### config.mk
export PLATFORM = asap7
export DESIGN_NAME = raymarch_frame_scheduler
export DESIGN_NICKNAME = d
export VERILOG_FILES = /design/src/rtl/raymarch_frame_scheduler.sv
export SDC_FILE = /design/constraint.sdc
export NUM_CORES = 1
export LEC_CHECK = 0
export BUFFER_PORTS_ARGS = -buffer_cell BUFx2_ASAP7_75t_R
export CORE_MARGIN = 1
export CORE_UTILIZATION = 62
export CORNER = BC
export CTS_CLUSTER_DIAMETER = 10
export CTS_CLUSTER_SIZE = 8
export DETAILED_ROUTE_END_ITERATION = 7
export HOLD_SLACK_MARGIN = 6.0
export PLACE_DENSITY_LB_ADDON = 0.05
export SLEW_MARGIN = 20
export SYNTH_ARGS = -nofsm -noshare
export SYNTH_HDL_FRONTEND = slang
export SYNTH_SLANG_ARGS = --single-unit
### constraint.sdc
# times in ps, capacitances in fF
create_clock -name clk -period 470 [get_ports clk]
set_input_delay 94 -clock clk [delete_from_list [all_inputs] [get_ports clk]]
set_output_delay 94 -clock clk [all_outputs]
set_load 0.5 [all_outputs]
### src/rtl/raymarch_frame_scheduler.sv
// raymarch_frame_scheduler
//   Walks one frame of pixel coordinates into a fixed-latency, non-stallable
//   raymarcher. It tracks in-flight pixels with a valid shift register,
//   catches returned colours in a skid FIFO and streams them to the
//   framebuffer over a valid/ready write port.
//
//   Issue is credit based. A pixel is issued only while everything that can
//   still land in local storage fits in FIFO_DEPTH entries. That budget
//   covers the pixel on the bus, the pixels in the pipe, the FIFO and the
//   output register. Because it is counted before issue, the FIFO cannot
//   overflow, and a stalled framebuffer simply throttles issue.
//
//   Latency: the output stage is a register in front of the FIFO. With
//   wr_ready=1, if start is accepted in cycle T, pixel (0,0) is on pix_x/pix_y
//   in cycle T+1 and wr_valid first rises in cycle T+1+PIPE_LATENCY+1.
//
// Ports
//   clk, reset_n       clock, asynchronous active-low reset
//   start              frame request, honoured only when idle and not busy
//   busy               registered, high from the cycle after start through frame_done
//   cfg_latch          combinational strobe in the start-accept cycle; camera
//                      shadow registers load on that edge, before the first pixel
//   frame_done         one-cycle pulse, the cycle after the last write is accepted
//   pix_x/pix_y        coordinate to the raymarcher, qualified by pix_valid
//   rgb_in             colour from the raymarcher, PIPE_LATENCY cycles after issue
//   wr_valid/wr_ready  framebuffer write handshake
//   wr_addr/wr_data    linear address y*SCREEN_WIDTH+x and colour
module raymarch_frame_scheduler #(
  parameter int SCREEN_WIDTH  = 640,
  parameter int SCREEN_HEIGHT = 480,
  parameter int PIPE_LATENCY  = 96,
  parameter int FIFO_DEPTH    = 16,
  parameter int ADDR_W        = 19
) (
  input  logic              clk,
  input  logic              reset_n,
  input  logic              start,
  output logic              busy,
  output logic              cfg_latch,
  output logic              frame_done,
  output logic [9:0]        pix_x,
  output logic [9:0]        pix_y,
  output logic              pix_valid,
  input  logic [23:0]       rgb_in,
  output logic              wr_valid,
  output logic [ADDR_W-1:0] wr_addr,
  output logic [23:0]       wr_data,
  input  logic              wr_ready
);

  localparam int PW = (FIFO_DEPTH > 1) ? $clog2(FIFO_DEPTH) : 1;
  localparam int CW = $clog2(PIPE_LATENCY + FIFO_DEPTH + 4) + 1;
  localparam logic [ADDR_W-1:0] LAST_ADDR = ADDR_W'(SCREEN_WIDTH * SCREEN_HEIGHT - 1);
  localparam logic [9:0] LAST_X = 10'(SCREEN_WIDTH - 1);
  localparam logic [9:0] LAST_Y = 10'(SCREEN_HEIGHT - 1);

  typedef enum logic [1:0] {ST_IDLE = 2'd0, ST_RUN = 2'd1, ST_DRAIN = 2'd2} state_t;

  state_t                  state_r, state_s;
  logic                    busy_r, frame_done_r, pix_valid_r, last_issued_r;
  logic [9:0]              pix_x_r, pix_y_r, cnt_x_r, cnt_y_r;
  logic [9:0]              cur_x_s, cur_y_s, nxt_x_s, nxt_y_s;
  logic [PIPE_LATENCY-1:0] vsr_r, vsr_s;
  logic [CW-1:0]           inflight_r, fifo_cnt_r, used_s;
  logic [23:0]             mem_r [FIFO_DEPTH];
  logic [PW-1:0]           wptr_r, rptr_r;
  logic                    wr_valid_r;
  logic [ADDR_W-1:0]       wr_addr_r;
  logic [23:0]             wr_data_r;
  logic start_ok_s, issue_s, is_last_s, push_s, pop_out_s, load_out_s;
  logic fifo_rd_s, fifo_wr_s, bypass_s, done_now_s;

  assign busy       = busy_r;
  assign frame_done = frame_done_r;
  assign pix_x      = pix_x_r;
  assign pix_y      = pix_y_r;
  assign pix_valid  = pix_valid_r;
  assign wr_valid   = wr_valid_r;
  assign wr_addr    = wr_addr_r;
  assign wr_data    = wr_data_r;
  // Gated by reset_n so the strobe is also 0 while reset is held.
  assign cfg_latch  = start_ok_s & reset_n;

  // Issue decision, coordinate stepping and write-port handshake terms.
  always_comb begin
    start_ok_s = (state_r == ST_IDLE) && start && !busy_r;
    // Pixel on the bus is counted as well: it is committed to come back.
    used_s     = CW'(pix_valid_r) + inflight_r + fifo_cnt_r + CW'(wr_valid_r);
    // Start-accept issues (0,0) directly so the first pixel appears at T+1.
    issue_s    = start_ok_s ||
                 ((state_r == ST_RUN) && !last_issued_r && (used_s < CW'(FIFO_DEPTH)));
    cur_x_s    = start_ok_s ? 10'd0 : cnt_x_r;
    cur_y_s    = start_ok_s ? 10'd0 : cnt_y_r;
    is_last_s  = (cur_x_s == LAST_X) && (cur_y_s == LAST_Y);
    if (cur_x_s == LAST_X) begin
      nxt_x_s = 10'd0;
      nxt_y_s = cur_y_s + 10'd1;
    end else begin
      nxt_x_s = cur_x_s + 10'd1;
      nxt_y_s = cur_y_s;
    end
    vsr_s      = vsr_r << 1;
    vsr_s[0]   = pix_valid_r;
    push_s     = vsr_r[PIPE_LATENCY-1];
    pop_out_s  = wr_valid_r && wr_ready;
    load_out_s = !wr_valid_r || pop_out_s;
    fifo_rd_s  = load_out_s && (fifo_cnt_r != '0);
    // An empty FIFO lets a returning colour go straight to the output register.
    bypass_s   = load_out_s && (fifo_cnt_r == '0) && push_s;
    fifo_wr_s  = push_s && !bypass_s;
    done_now_s = (state_r == ST_DRAIN) && pop_out_s && (wr_addr_r == LAST_ADDR);
  end

  // Next-state logic for the frame sequencer.
  always_comb begin
    state_s = state_r;
    case (state_r)
      ST_IDLE:  if (start_ok_s) state_s = ST_RUN; else state_s = ST_IDLE;
      // last_issued_r is high in the cycle the final pixel sits on the bus.
      ST_RUN:   if (last_issued_r) state_s = ST_DRAIN; else state_s = ST_RUN;
      ST_DRAIN: if (done_now_s) state_s = ST_IDLE; else state_s = ST_DRAIN;
      default:  state_s = ST_IDLE;
    endcase
  end

  // State, busy and frame_done registers.
  always_ff @(posedge clk or negedge reset_n) begin
    if (!reset_n) begin
      state_r      <= ST_IDLE;
      busy_r       <= 1'b0;
      frame_done_r <= 1'b0;
    end else begin
      state_r      <= state_s;
      // Held through the frame_done cycle, which already sits in IDLE.
      busy_r       <= (state_s != ST_IDLE) || done_now_s;
      frame_done_r <= done_now_s;
    end
  end

  // Pixel issue registers and the next-coordinate counter.
  always_ff @(posedge clk or negedge reset_n) begin
    if (!reset_n) begin
      pix_valid_r   <= 1'b0;
      pix_x_r       <= 10'd0;
      pix_y_r       <= 10'd0;
      cnt_x_r       <= 10'd0;
      cnt_y_r       <= 10'd0;
      last_issued_r <= 1'b0;
    end else if (issue_s) begin
      pix_valid_r   <= 1'b1;
      pix_x_r       <= cur_x_s;
      pix_y_r       <= cur_y_s;
      cnt_x_r       <= nxt_x_s;
      cnt_y_r       <= nxt_y_s;
      last_issued_r <= is_last_s;
    end else begin
      pix_valid_r   <= 1'b0;
    end
  end

  // In-flight tracking: valid shift register plus an exact popcount counter.
  always_ff @(posedge clk or negedge reset_n) begin
    if (!reset_n) begin
      vsr_r      <= '0;
      inflight_r <= '0;
    end else begin
      vsr_r      <= vsr_s;
      inflight_r <= inflight_r + CW'(pix_valid_r) - CW'(push_s);
    end
  end

  // Skid FIFO storage (data only, no reset needed).
  always_ff @(posedge clk) begin
    if (fifo_wr_s) mem_r[wptr_r] <= rgb_in;
  end

  // Skid FIFO pointers and occupancy.
  always_ff @(posedge clk or negedge reset_n) begin
    if (!reset_n) begin
      wptr_r     <= '0;
      rptr_r     <= '0;
      fifo_cnt_r <= '0;
    end else begin
      if (fifo_wr_s) wptr_r <= wptr_r + PW'(1);
      if (fifo_rd_s) rptr_r <= rptr_r + PW'(1);
      fifo_cnt_r <= fifo_cnt_r + CW'(fifo_wr_s) - CW'(fifo_rd_s);
    end
  end

  // Write-port output register and address counter.
  always_ff @(posedge clk or negedge reset_n) begin
    if (!reset_n) begin
      wr_valid_r <= 1'b0;
      wr_data_r  <= 24'd0;
      wr_addr_r  <= '0;
    end else begin
      if (load_out_s) begin
        if (fifo_rd_s) begin
          wr_valid_r <= 1'b1;
          wr_data_r  <= mem_r[rptr_r];
        end else if (bypass_s) begin
          wr_valid_r <= 1'b1;
          wr_data_r  <= rgb_in;
        end else begin
          wr_valid_r <= 1'b0;
        end
      end
      if (start_ok_s) wr_addr_r <= '0;
      else if (pop_out_s) wr_addr_r <= (wr_addr_r == LAST_ADDR) ? '0 : wr_addr_r + ADDR_W'(1);
    end
  end

endmodule

==> impl_metrics.py, run 1 <==
metrics = {
    "critical_path": {
        "setup.worst_path.end": "pix_x[7]",
        "r2r_slack_ps": 41,
        "cp_max_fo": 29,
        "worstSetupPathType": "flop to flop",
        "worst_setup_path_end_kind": "flop",
        "worst_setup_path_start_kind": "flop",
        "slowest_stage": "OR5x2",
        "crit_path_start": "inflight_r[2]",
        "crit_family": "simple AND/OR/NAND/NOR gates",
        "path_common_cell": "OA211x2",
        "r2r_start": "inflight_r[2]",
        "r2r_end": "pix_x[7]",
        "critPathBufInv": 1,
        "reg2reg_depth": 10,
        "arrival_ps": 485,
        "slowest_delay_ps": 69,
        "crit_cells": 10,
        "path_cells": "OR5x1 > OR3x1 > OA21x2 > AO221x1 > OA211x2 > XOR2x2 > OR5x2 > BUFx3 > NAND2x1 > OA211x2",
        "crit_required_ps": 526,
    },
    "power": {
        "power.internal_mw": 4.55,
        "powerDensity_nw_per_um2": 15000,
        "ir_worst_vdd_mv": 7.22,
        "combPwrFrac": 0.304,
        "pwr-share-seq": 0.296,
        "swShare": 0.294,
        "p_switching_mw": 1.90,
        "p_leak_nw": 247,
        "pwr-share-clk": 0.400,
    },
    "timing": {
        "maxSlewHeadroom": 0.0751,
        "setup_tns_ps": 0,
        "finalCriticalPeriod_ps": 429,
        "fin_crit_sh": 0.913,
        "max_freq_mhz": 2330,
        "fin_skew_ps": 8.10,
        "setup_violations": 0,
        "slew_violations": 0,
        "finalHoldViolations": 0,
        "worstMarginPinSlew_ps": 296,
        "whs_ps": 24.6,
        "worst_slack_ps": 40.9,
        "grt_setup_unrepaired": "no",
    },
    "synth": {
        "synth_comb_area_leader": "compound AO/OA/AOI/OAI gates",
        "synth_xor_xnor_area_share": 0.0194,
        "yosysTopAreaCellShare": 0.288,
        "yosysMostFrequentCell": "AO21x1",
        "synth_adder_area_share": 0.000861,
        "synth_flop_cell": "DFFHQNx1",
        "synth-seq-cells": 594,
        "synth_common_cells": "AO21x1, NOR2x1, DFFHQNx1",
        "ys_seq_area_frac": 0.492,
        "synth.distinct_cells": 39,
        "avgSynthCellArea_um2": 0.134,
        "synth_cells": 2900,
        "synth_area_um2": 389,
        "synthSimpleGateAreaFrac": 0.198,
        "synthArstFlopShare": 0.354,
        "ys_warn_count": 1,
        "synth_compound_gate_area_share": 0.204,
        "yosys-top-cells-area": "DFFHQNx1, DFFASRHQNx1, AO21x1",
        "synth_largest_area_cell": "DFFHQNx1",
    },
    "clock_network": {
        "postCtsHoldBufs": 0,
        "ctsResizeCount": 0,
        "cts.sinks": 594,
        "clkLatencyLatePin_ps": 77,
        "clk_path_buf_depth": 3,
        "tritoncts": "built",
        "clkTransAtPathRegs_ps": 8,
        "cts_buffers": 84,
        "root_buffer": "BUFx8",
        "cts-htree-levels": 3,
        "cts_setup_buffers": 0,
    },
    "route": {
        "drtIter0Drc": 589,
        "ant_nets": 0,
        "route.detailed.wl_per_inst_um": 2.34,
        "wl_um": 7820,
        "firstDrtPassIters": 4,
        "drc": 0,
        "vias": 25408,
        "m4_length_um": 771,
        "via_per_inst": 7.59,
        "wl_m2_um": 2830,
        "m3_length_um": 3990,
    },
    "cells_and_area": {
        "multi_input_area_um2": 165,
        "nFillCells": 3064,
        "final-seq-area_um2": 192,
        "area_delta_synth_final_pct": 10.4,
        "drive_gt1_frac": 0.208,
        "antennaDiodeCount": 0,
        "utilization": 0.692,
        "fin_nets": 3144,
        "fin_cells": 3346,
    },
    "run_status": {
        "run_status": "complete, no violations",
    },
    "floorplanning": {
        "fp.dieH_um": 27.1,
        "core_um2": 621,
        "ios": 96,
        "num_rows": 92,
        "initial_core_util": 0.627,
        "die_w_um": 27.1,
        "fp.dieArea_um2": 732,
    },
    "run": {
        "cap_violations": 0,
    },
    "place": {
        "place_inst": 3212,
        "place_congestion": 0.562,
        "dp_hpwl_um": 4610,
        "place_ws_ps": 56.0,
        "port_buffers": 95,
    },
    "global_route": {
        "grt_use_total": 0.127,
        "grt_pass1_wl_um": 12100,
        "grt_max_degree": 146,
        "overflow": 0,
        "grt_pass1_vias": 23043,
    },
    "min_path": {
        "hp-class": "flop to flop",
    },
}
-- metrics by stage --
stage | instance area, µm² | power, mW
2_1_floorplan | 399 | 3.62
6_report | 430 | 6.44
3_3_place_gp | 399 | 3.86
3_5_place_dp | 399 | 3.87
4_1_cts | 429 | 6.43
5_1_grt | 430 | 6.60
-- flip-flops by register name, summed over array words and instances, names as in the netlist, 8 cells and up --
| register | count |
|---|---|
| mem_r | 384 |
| vsr_r | 96 |
| wr_data | 24 |
| wr_addr | 19 |
| cnt_x_r | 10 |
| cnt_y_r | 10 |
| pix_x | 10 |
| pix_y | 10 |
| fifo_cnt_r | 8 |
| inflight_r | 8 |
-- layout make-up --
cell class / instances / area share
sequential: 594 / 0.446
inverter: 377 / 0.0384
multi-input combinational: 1705 / 0.383
tap: 184 / 0.0125
timing repair buffer: 143 / 0.0287
tie: 210 / 0.0214
clock inverter: 6 / 0.00248
clock buffer: 127 / 0.0681
-- cell usage in the layout, fill, tap and decap left out, types with 7 or more instances in the layout --
master         n
OR3x1         82
BUFx8          9
OAI21x1       34
AND3x1        52
AO222x2       24
BUFx3         31
AO21x1       477
TIEHIx1      210
AND4x1        10
DFFHQNx1     384
BUFx16f       78
OA211x2      191
BUFx6f        16
OR4x1         19
AND2x2        26
XOR2x2         7
BUFx2        135
INVx1        376
NAND2x1      212
DFFASRHQNx1  210
OA21x2        42
NOR2x1       406
XNOR2x2       40
OR2x2         43
-- logic make-up after synthesis --
kind of cell | Yosys count
compound gates | 788
xor+xnor | 47
fa+ha+maj | 2
buf+inv | 600
flops | 594
other cells | 1
simple gates | 868
-- how the worst min path moves through the flow --
stage,from,end,slack (ps),cells past startpoint
global placement,vsr_r[48],vsr_r[49],31,1
detailed placement,vsr_r[49],vsr_r[50],31,1
CTS,vsr_r[42],vsr_r[43],25,1
floorplan,vsr_r[9],vsr_r[10],31,1
finish,vsr_r[28],vsr_r[29],25,1
global route,vsr_r[42],vsr_r[43],25,1
-- layer usage --
layer | vias to the layer above | global-route usage | share of wire
M4 | 182 | 0.0242 | 0.099
M2 | 14109 | 0.296 | 0.36
M1 | 9668 | - | -
M7 | - | 0 | 0
M3 | 1447 | 0.272 | 0.51
M6 | 0 | 0 | 0
M5 | 2 | 0.0278 | 0.030
-- power groups by stage --
stage	sequential, mW	clock, mW	combinational, mW
floorplan	1.90	0	1.71
global placement	1.94	0	1.92
detailed placement	1.94	0	1.93
CTS	1.90	2.59	1.94
global route	1.91	2.66	2.03
finish	1.90	2.58	1.96
No activity file was read; power rests on OpenSTA's default activity.
==> inputs of run 2 (changes only) <==
--- a/config.mk
+++ b/config.mk
@@ -5,7 +5,9 @@
 export SDC_FILE = /design/constraint.sdc
 export NUM_CORES = 1
 export LEC_CHECK = 0
+export ABC_AREA = 1
 export BUFFER_PORTS_ARGS = -buffer_cell BUFx2_ASAP7_75t_R
+export CORE_ASPECT_RATIO = 0.8
 export CORE_MARGIN = 1
 export CORE_UTILIZATION = 62
 export CORNER = BC
==> impl_metrics.py, run 2 <==
metrics = {
    "floorplanning": {
        "initial_core_util": 0.624,
        "ios": 96,
        "fp.dieArea_um2": 738,
        "fp.dieH_um": 24.5,
        "core_um2": 629,
        "die_w_um": 30.1,
        "num_rows": 83,
    },
    "synth": {
        "yosysMostFrequentCell": "NAND2x1",
        "synth_common_cells": "NAND2x1, AO21x1, OA21x2",
        "synthArstFlopShare": 0.354,
        "ys_warn_count": 1,
        "synth_largest_area_cell": "DFFHQNx1",
        "yosysTopAreaCellShare": 0.285,
        "synth_flop_cell": "DFFHQNx1",
        "synth-seq-cells": 594,
        "synth_area_um2": 392,
        "avgSynthCellArea_um2": 0.139,
        "yosys-top-cells-area": "DFFHQNx1, DFFASRHQNx1, NAND2x1",
        "synth.distinct_cells": 38,
        "synth_cells": 2833,
        "ys_seq_area_frac": 0.488,
    },
    "timing": {
        "slew_violations": 0,
        "max_freq_mhz": 2640,
        "grt_setup_unrepaired": "no",
        "setup_tns_ps": 0,
        "fin_crit_sh": 0.805,
        "setup_violations": 0,
        "finalCriticalPeriod_ps": 378,
        "maxSlewHeadroom": 0.268,
        "whs_ps": 25.1,
        "finalHoldViolations": 0,
        "worstMarginPinSlew_ps": 234,
        "fin_skew_ps": 10.6,
        "worst_slack_ps": 91.6,
    },
    "power": {
        "pwr-share-clk": 0.370,
        "swShare": 0.329,
        "power_mw": 7.06,
        "p_leak_nw": 261,
        "p_switching_mw": 2.32,
        "power.internal_mw": 4.73,
        "powerDensity_nw_per_um2": 16200,
        "ir_worst_vdd_mv": 9.07,
        "combPwrFrac": 0.346,
        "pwr-share-seq": 0.284,
    },
    "cells_and_area": {
        "fin_nets": 3094,
        "largest_reg_flops": 384,
        "antennaDiodeCount": 0,
        "multi_input_area_um2": 174,
        "utilization": 0.692,
        "largest-register": "mem_r",
        "fin_cells": 3321,
        "fin_area_um2": 436,
        "drive_gt1_frac": 0.262,
        "final_cell_mix": "NAND2x1, AO21x1, OA21x2, DFFHQNx1, INVx1",
        "nFillCells": 3109,
        "final_common_cell": "NAND2x1",
        "final-seq-area_um2": 192,
        "area_delta_synth_final_pct": 11.0,
    },
    "route": {
        "drc": 0,
        "via_per_inst": 7.82,
        "wl_um": 7970,
        "vias": 25975,
        "wl_m2_um": 3150,
        "drtIter0Drc": 574,
        "ant_nets": 0,
        "route.detailed.wl_per_inst_um": 2.40,
        "highest-signal-layer": "M5",
        "m4_length_um": 992,
        "firstDrtPassIters": 4,
        "m3_length_um": 3590,
    },
    "place": {
        "place_ws_ps": 97.3,
        "placedInstanceArea_um2": 404,
        "place_congestion": 0.572,
        "place_inst": 3187,
        "port_buffers": 95,
        "dp_hpwl_um": 4840,
    },
    "global_route": {
        "grt_pass1_wl_um": 12400,
        "grt_max_degree": 145,
        "grt_pass1_vias": 23308,
        "grt_use_total": 0.130,
        "overflow": 0,
    },
    "critical_path": {
        "worst_setup_path_start_kind": "flop",
        "worst_setup_path_end_kind": "flop",
        "cp_max_fo": 17,
        "slowest_stage": "NAND2x1",
        "crit_required_ps": 528,
        "reg2reg_depth": 13,
        "worstSetupPathType": "flop to flop",
        "arrival_ps": 436,
        "slowest_delay_ps": 61,
        "path_cells": "NOR2x2 > NAND2x2 > NOR2x2 > AOI21x1 > NOR3x1 > NOR2x1 > NAND3x1 > OAI21x1 > XNOR2x2 > BUFx3 > NAND2x1 > NAND2x1 > OAI21x1",
    },
    "clock_network": {
        "cts-htree-levels": 3,
        "cts_buffers": 84,
        "cts_setup_buffers": 0,
        "ctsResizeCount": 0,
        "clk_path_buf_depth": 3,
        "root_buffer": "BUFx8",
        "tritoncts": "built",
        "clkTransAtPathRegs_ps": 8,
        "postCtsHoldBufs": 0,
        "cts.sinks": 594,
        "clkLatencyLatePin_ps": 81,
    },
    "run": {
        "cap_violations": 0,
    },
    "run_status": {
        "run_status": "complete, no violations",
    },
    "min_path": {
        "hp-class": "input port to asynchronous set/reset pin",
    },
}
run 2: cell types whose count changed in the layout (fill, tap and decap cells not counted), sizes merged, moves of 24 or more:
cell	change
NAND2	+298
NAND3	+26
INV	-138
OR3	-82
AO222	-24
OA211	-189
NOR2	-348
AO32	+51
OA21	+348
OAI21	+38
AND2	+32
XOR2	+24
XNOR2	-24
OR2	-41
run 2: final cells by class:
class,instances,area share
Tie cell,210,0.0211
Multi-Input combinational cell,1784,0.401
Inverter,242,0.0245
Clock buffer,127,0.0666
Tap cell,208,0.0139
Sequential cell,594,0.440
Clock inverter,7,0.00532
Timing Repair Buffer,149,0.0283
run 2: final timing paths:
path / startpoint / end / slack, ps
worst max-delay path: pix_valid / cnt_x_r[5] / 92
min in group clk: vsr_r[84] / vsr_r[85] / 25
worst max register to register: pix_valid / cnt_x_r[5] / 92
max in group asynchronous: reset_n / wr_addr[1] / 316
worst min-delay path: reset_n / vsr_r[49] / 25
worst min register to register: vsr_r[84] / vsr_r[85] / 25
run 2: worst max-delay path, delay by kind of cell (launching register included):
family | cells | cell delay, ps
flip-flops | 1 | 56
buffers and inverters | 1 | 31
XOR/XNOR | 1 | 29
AND/OR/NAND/NOR | 8 | 195
AO/OA/AOI/OAI | 3 | 38
run 2: kinds of logic (layout without fill, tap and decap cells):
| family | Yosys count | in the layout | synth area share |
|---|---|---|---|
| compound gates | 1033 | 1033 | 0.257 |
| flops | 594 | 594 | 0.488 |
| xor+xnor | 47 | 47 | 0.0192 |
| fa+ha+maj | 2 | 2 | 0.000854 |
| simple gates | 702 | 702 | 0.167 |
| buf+inv | 454 | 525 | 0.0673 |
| other cells | 1 | 210 | 0.000111 |
run 2: power by group through the flow:
stage	Sequential (mW)	Clock (mW)	Combinational [mW]
finish	2.00	2.61	2.44
global route	2.01	2.70	2.55
CTS	2.00	2.62	2.43
detailed placement	2.04	0	2.42
global placement	2.04	0	2.41
floorplan	2.02	0	2.12
run 2: layer usage:
layer / global-route usage / vias up
M1: - / 9575
M2: 0.345 / 14464
M3: 0.244 / 1734
M4: 0.0261 / 202
M5: 0.0270 / 0
M6: 0 / 0
M7: 0 / -
==> inputs of run 3 (changes only) <==
==> constraint.sdc (replaced) <==
# times in ps, capacitances in fF
create_clock -name clk -period 390 [get_ports clk]
set_input_delay 78 -clock clk [delete_from_list [all_inputs] [get_ports clk]]
set_output_delay 78 -clock clk [all_outputs]
set_load 0.5 [all_outputs]
==> impl_metrics.py, run 3 (same netlist as run 2, synthesis figures left out) <==
metrics = {
    "run_status": {
        "run_status": "complete, no violations",
    },
    "clock_network": {
        "clkTransAtPathRegs_ps": 8,
        "cts-htree-levels": 3,
        "postCtsHoldBufs": 0,
        "cts.sinks": 594,
        "ctsResizeCount": 0,
        "clkLatencyLatePin_ps": 80,
        "clk_path_buf_depth": 3,
        "cts_setup_buffers": 0,
        "tritoncts": "built",
        "root_buffer": "BUFx8",
        "cts_buffers": 84,
    },
    "timing": {
        "fin_skew_ps": 11.5,
        "setup_tns_ps": 0,
        "grt_setup_unrepaired": "no",
        "maxSlewHeadroom": 0.283,
        "finalHoldViolations": 0,
        "worstMarginPinSlew_ps": 229,
        "finalCriticalPeriod_ps": 342,
        "max_freq_mhz": 2920,
        "whs_ps": 13.5,
        "fin_crit_sh": 0.878,
        "setup_violations": 0,
        "slew_violations": 0,
    },
    "route": {
        "via_per_inst": 7.87,
        "wl_um": 8100,
        "route.detailed.wl_per_inst_um": 2.44,
        "firstDrtPassIters": 4,
        "ant_nets": 0,
        "m3_length_um": 3730,
        "vias": 26123,
        "wl_m2_um": 3190,
        "drc": 0,
        "m4_length_um": 947,
        "drtIter0Drc": 630,
    },
    "cells_and_area": {
        "utilization": 0.692,
        "area_delta_synth_final_pct": 11.0,
        "final_common_cell": "NAND2x1",
        "largest-register": "mem_r",
        "fin_cells": 3320,
        "final_cell_mix": "NAND2x1, AO21x1, OA21x2, DFFHQNx1, INVx1",
        "fin_area_um2": 436,
        "largest_reg_flops": 384,
        "fin_nets": 3095,
        "antennaDiodeCount": 0,
        "nFillCells": 3074,
        "drive_gt1_frac": 0.262,
    },
    "global_route": {
        "grt_max_degree": 161,
        "use_m3": 0.254,
        "grt_busiest_layer": "M2",
        "overflow": 0,
        "grt_pass1_wl_um": 12600,
        "grt_pass1_vias": 23342,
        "grt_use_total": 0.133,
        "use_m2": 0.345,
        "m4_usage": 0.0299,
    },
    "power": {
        "p_leak_nw": 262,
        "powerDensity_nw_per_um2": 19500,
        "ir_worst_vdd_mv": 9.00,
    },
    "critical_path": {
        "arrival_ps": 402,
        "critPathBufInv": 3,
        "worst_setup_path_end_kind": "flop",
        "slowest_delay_ps": 57,
        "path_cells": "NOR2x2 > NAND3x2 > XOR2x2 > NAND2x2 > INVx2 > NOR2x2 > NOR2x1 > INVx1 > NAND2x1 > NOR2x1 > OAI21x1 > OAI21x1 > BUFx3 > NAND2x1 > NAND2x2",
        "crit_required_ps": 450,
        "crit_family": "simple AND/OR/NAND/NOR gates",
        "worst_setup_path_start_kind": "flop",
        "slowest_stage": "DFFASRHQNx1",
        "cp_max_fo": 13,
        "worstSetupPathType": "flop to flop",
    },
    "place": {
        "port_buffers": 95,
        "placedInstanceArea_um2": 405,
        "place_congestion": 0.569,
        "place_inst": 3187,
        "dp_hpwl_um": 4810,
    },
    "floorplanning": {
        "num_rows": 83,
        "ios": 96,
        "fp.dieArea_um2": 738,
        "core_um2": 629,
        "die_w_um": 30.1,
        "fp.dieH_um": 24.5,
        "initial_core_util": 0.624,
    },
    "min_path": {
        "hp-class": "input port to asynchronous set/reset pin",
    },
    "run": {
        "cap_violations": 0,
    },
}
==> run 3: worst paths after layout <==
path | slack [ps] | start | endpoint | cells after the start
max reg2reg | 48 | pix_valid | cnt_x_r[4] | 15
max | 48 | pix_valid | cnt_x_r[4] | 15
min reg2reg | 23 | vsr_r[13] | vsr_r[14] | 1
min in group clk | 23 | vsr_r[13] | vsr_r[14] | 1
min | 13 | reset_n | vsr_r[45] | 1
max in group asynchronous | 254 | reset_n | pix_x[8] | 2
==> run 3: metrics by stage <==
stage | setup slack (ps) | power, mW
6_report | 47.6 | 8.49
5_1_grt | 36.4 | 8.72
4_1_cts | 50.6 | 8.47
3_5_place_dp | 56.6 | 5.38
3_3_place_gp | 61.0 | 5.36
2_1_floorplan | 68.2 | 4.99
==> run 3: per-layer routing <==
| metal | up-vias | part of all wire |
|---|---|---|
| M7 | - | 0 |
| M1 | 9575 | - |
| M2 | 14630 | 0.39 |
| M3 | 1720 | 0.46 |
| M4 | 198 | 0.12 |
| M5 | 0 | 0.029 |
| M6 | 0 | 0 |
==> run 3: cell type report <==
type | count | area [µm²] | area share
sequential | 594 | 192 | 0.440
multi-input combinational | 1784 | 174 | 0.400
clock buffer | 124 | 28.5 | 0.0655
timing repair buffer | 150 | 13.0 | 0.0298
inverter | 242 | 10.7 | 0.0245
tie | 210 | 9.19 | 0.0211
tap | 208 | 6.07 | 0.0139
clock inverter | 8 | 2.23 | 0.00512
==> run 3: power breakdown <==
part | internal (mW) | switching (mW) | leakage (nW)
clock network | 2.03 | 1.09 | 29.0
logic | 1.35 | 1.61 | 163
registers | 2.31 | 0.0988 | 69.9
total | 5.68 | 2.80 | 262
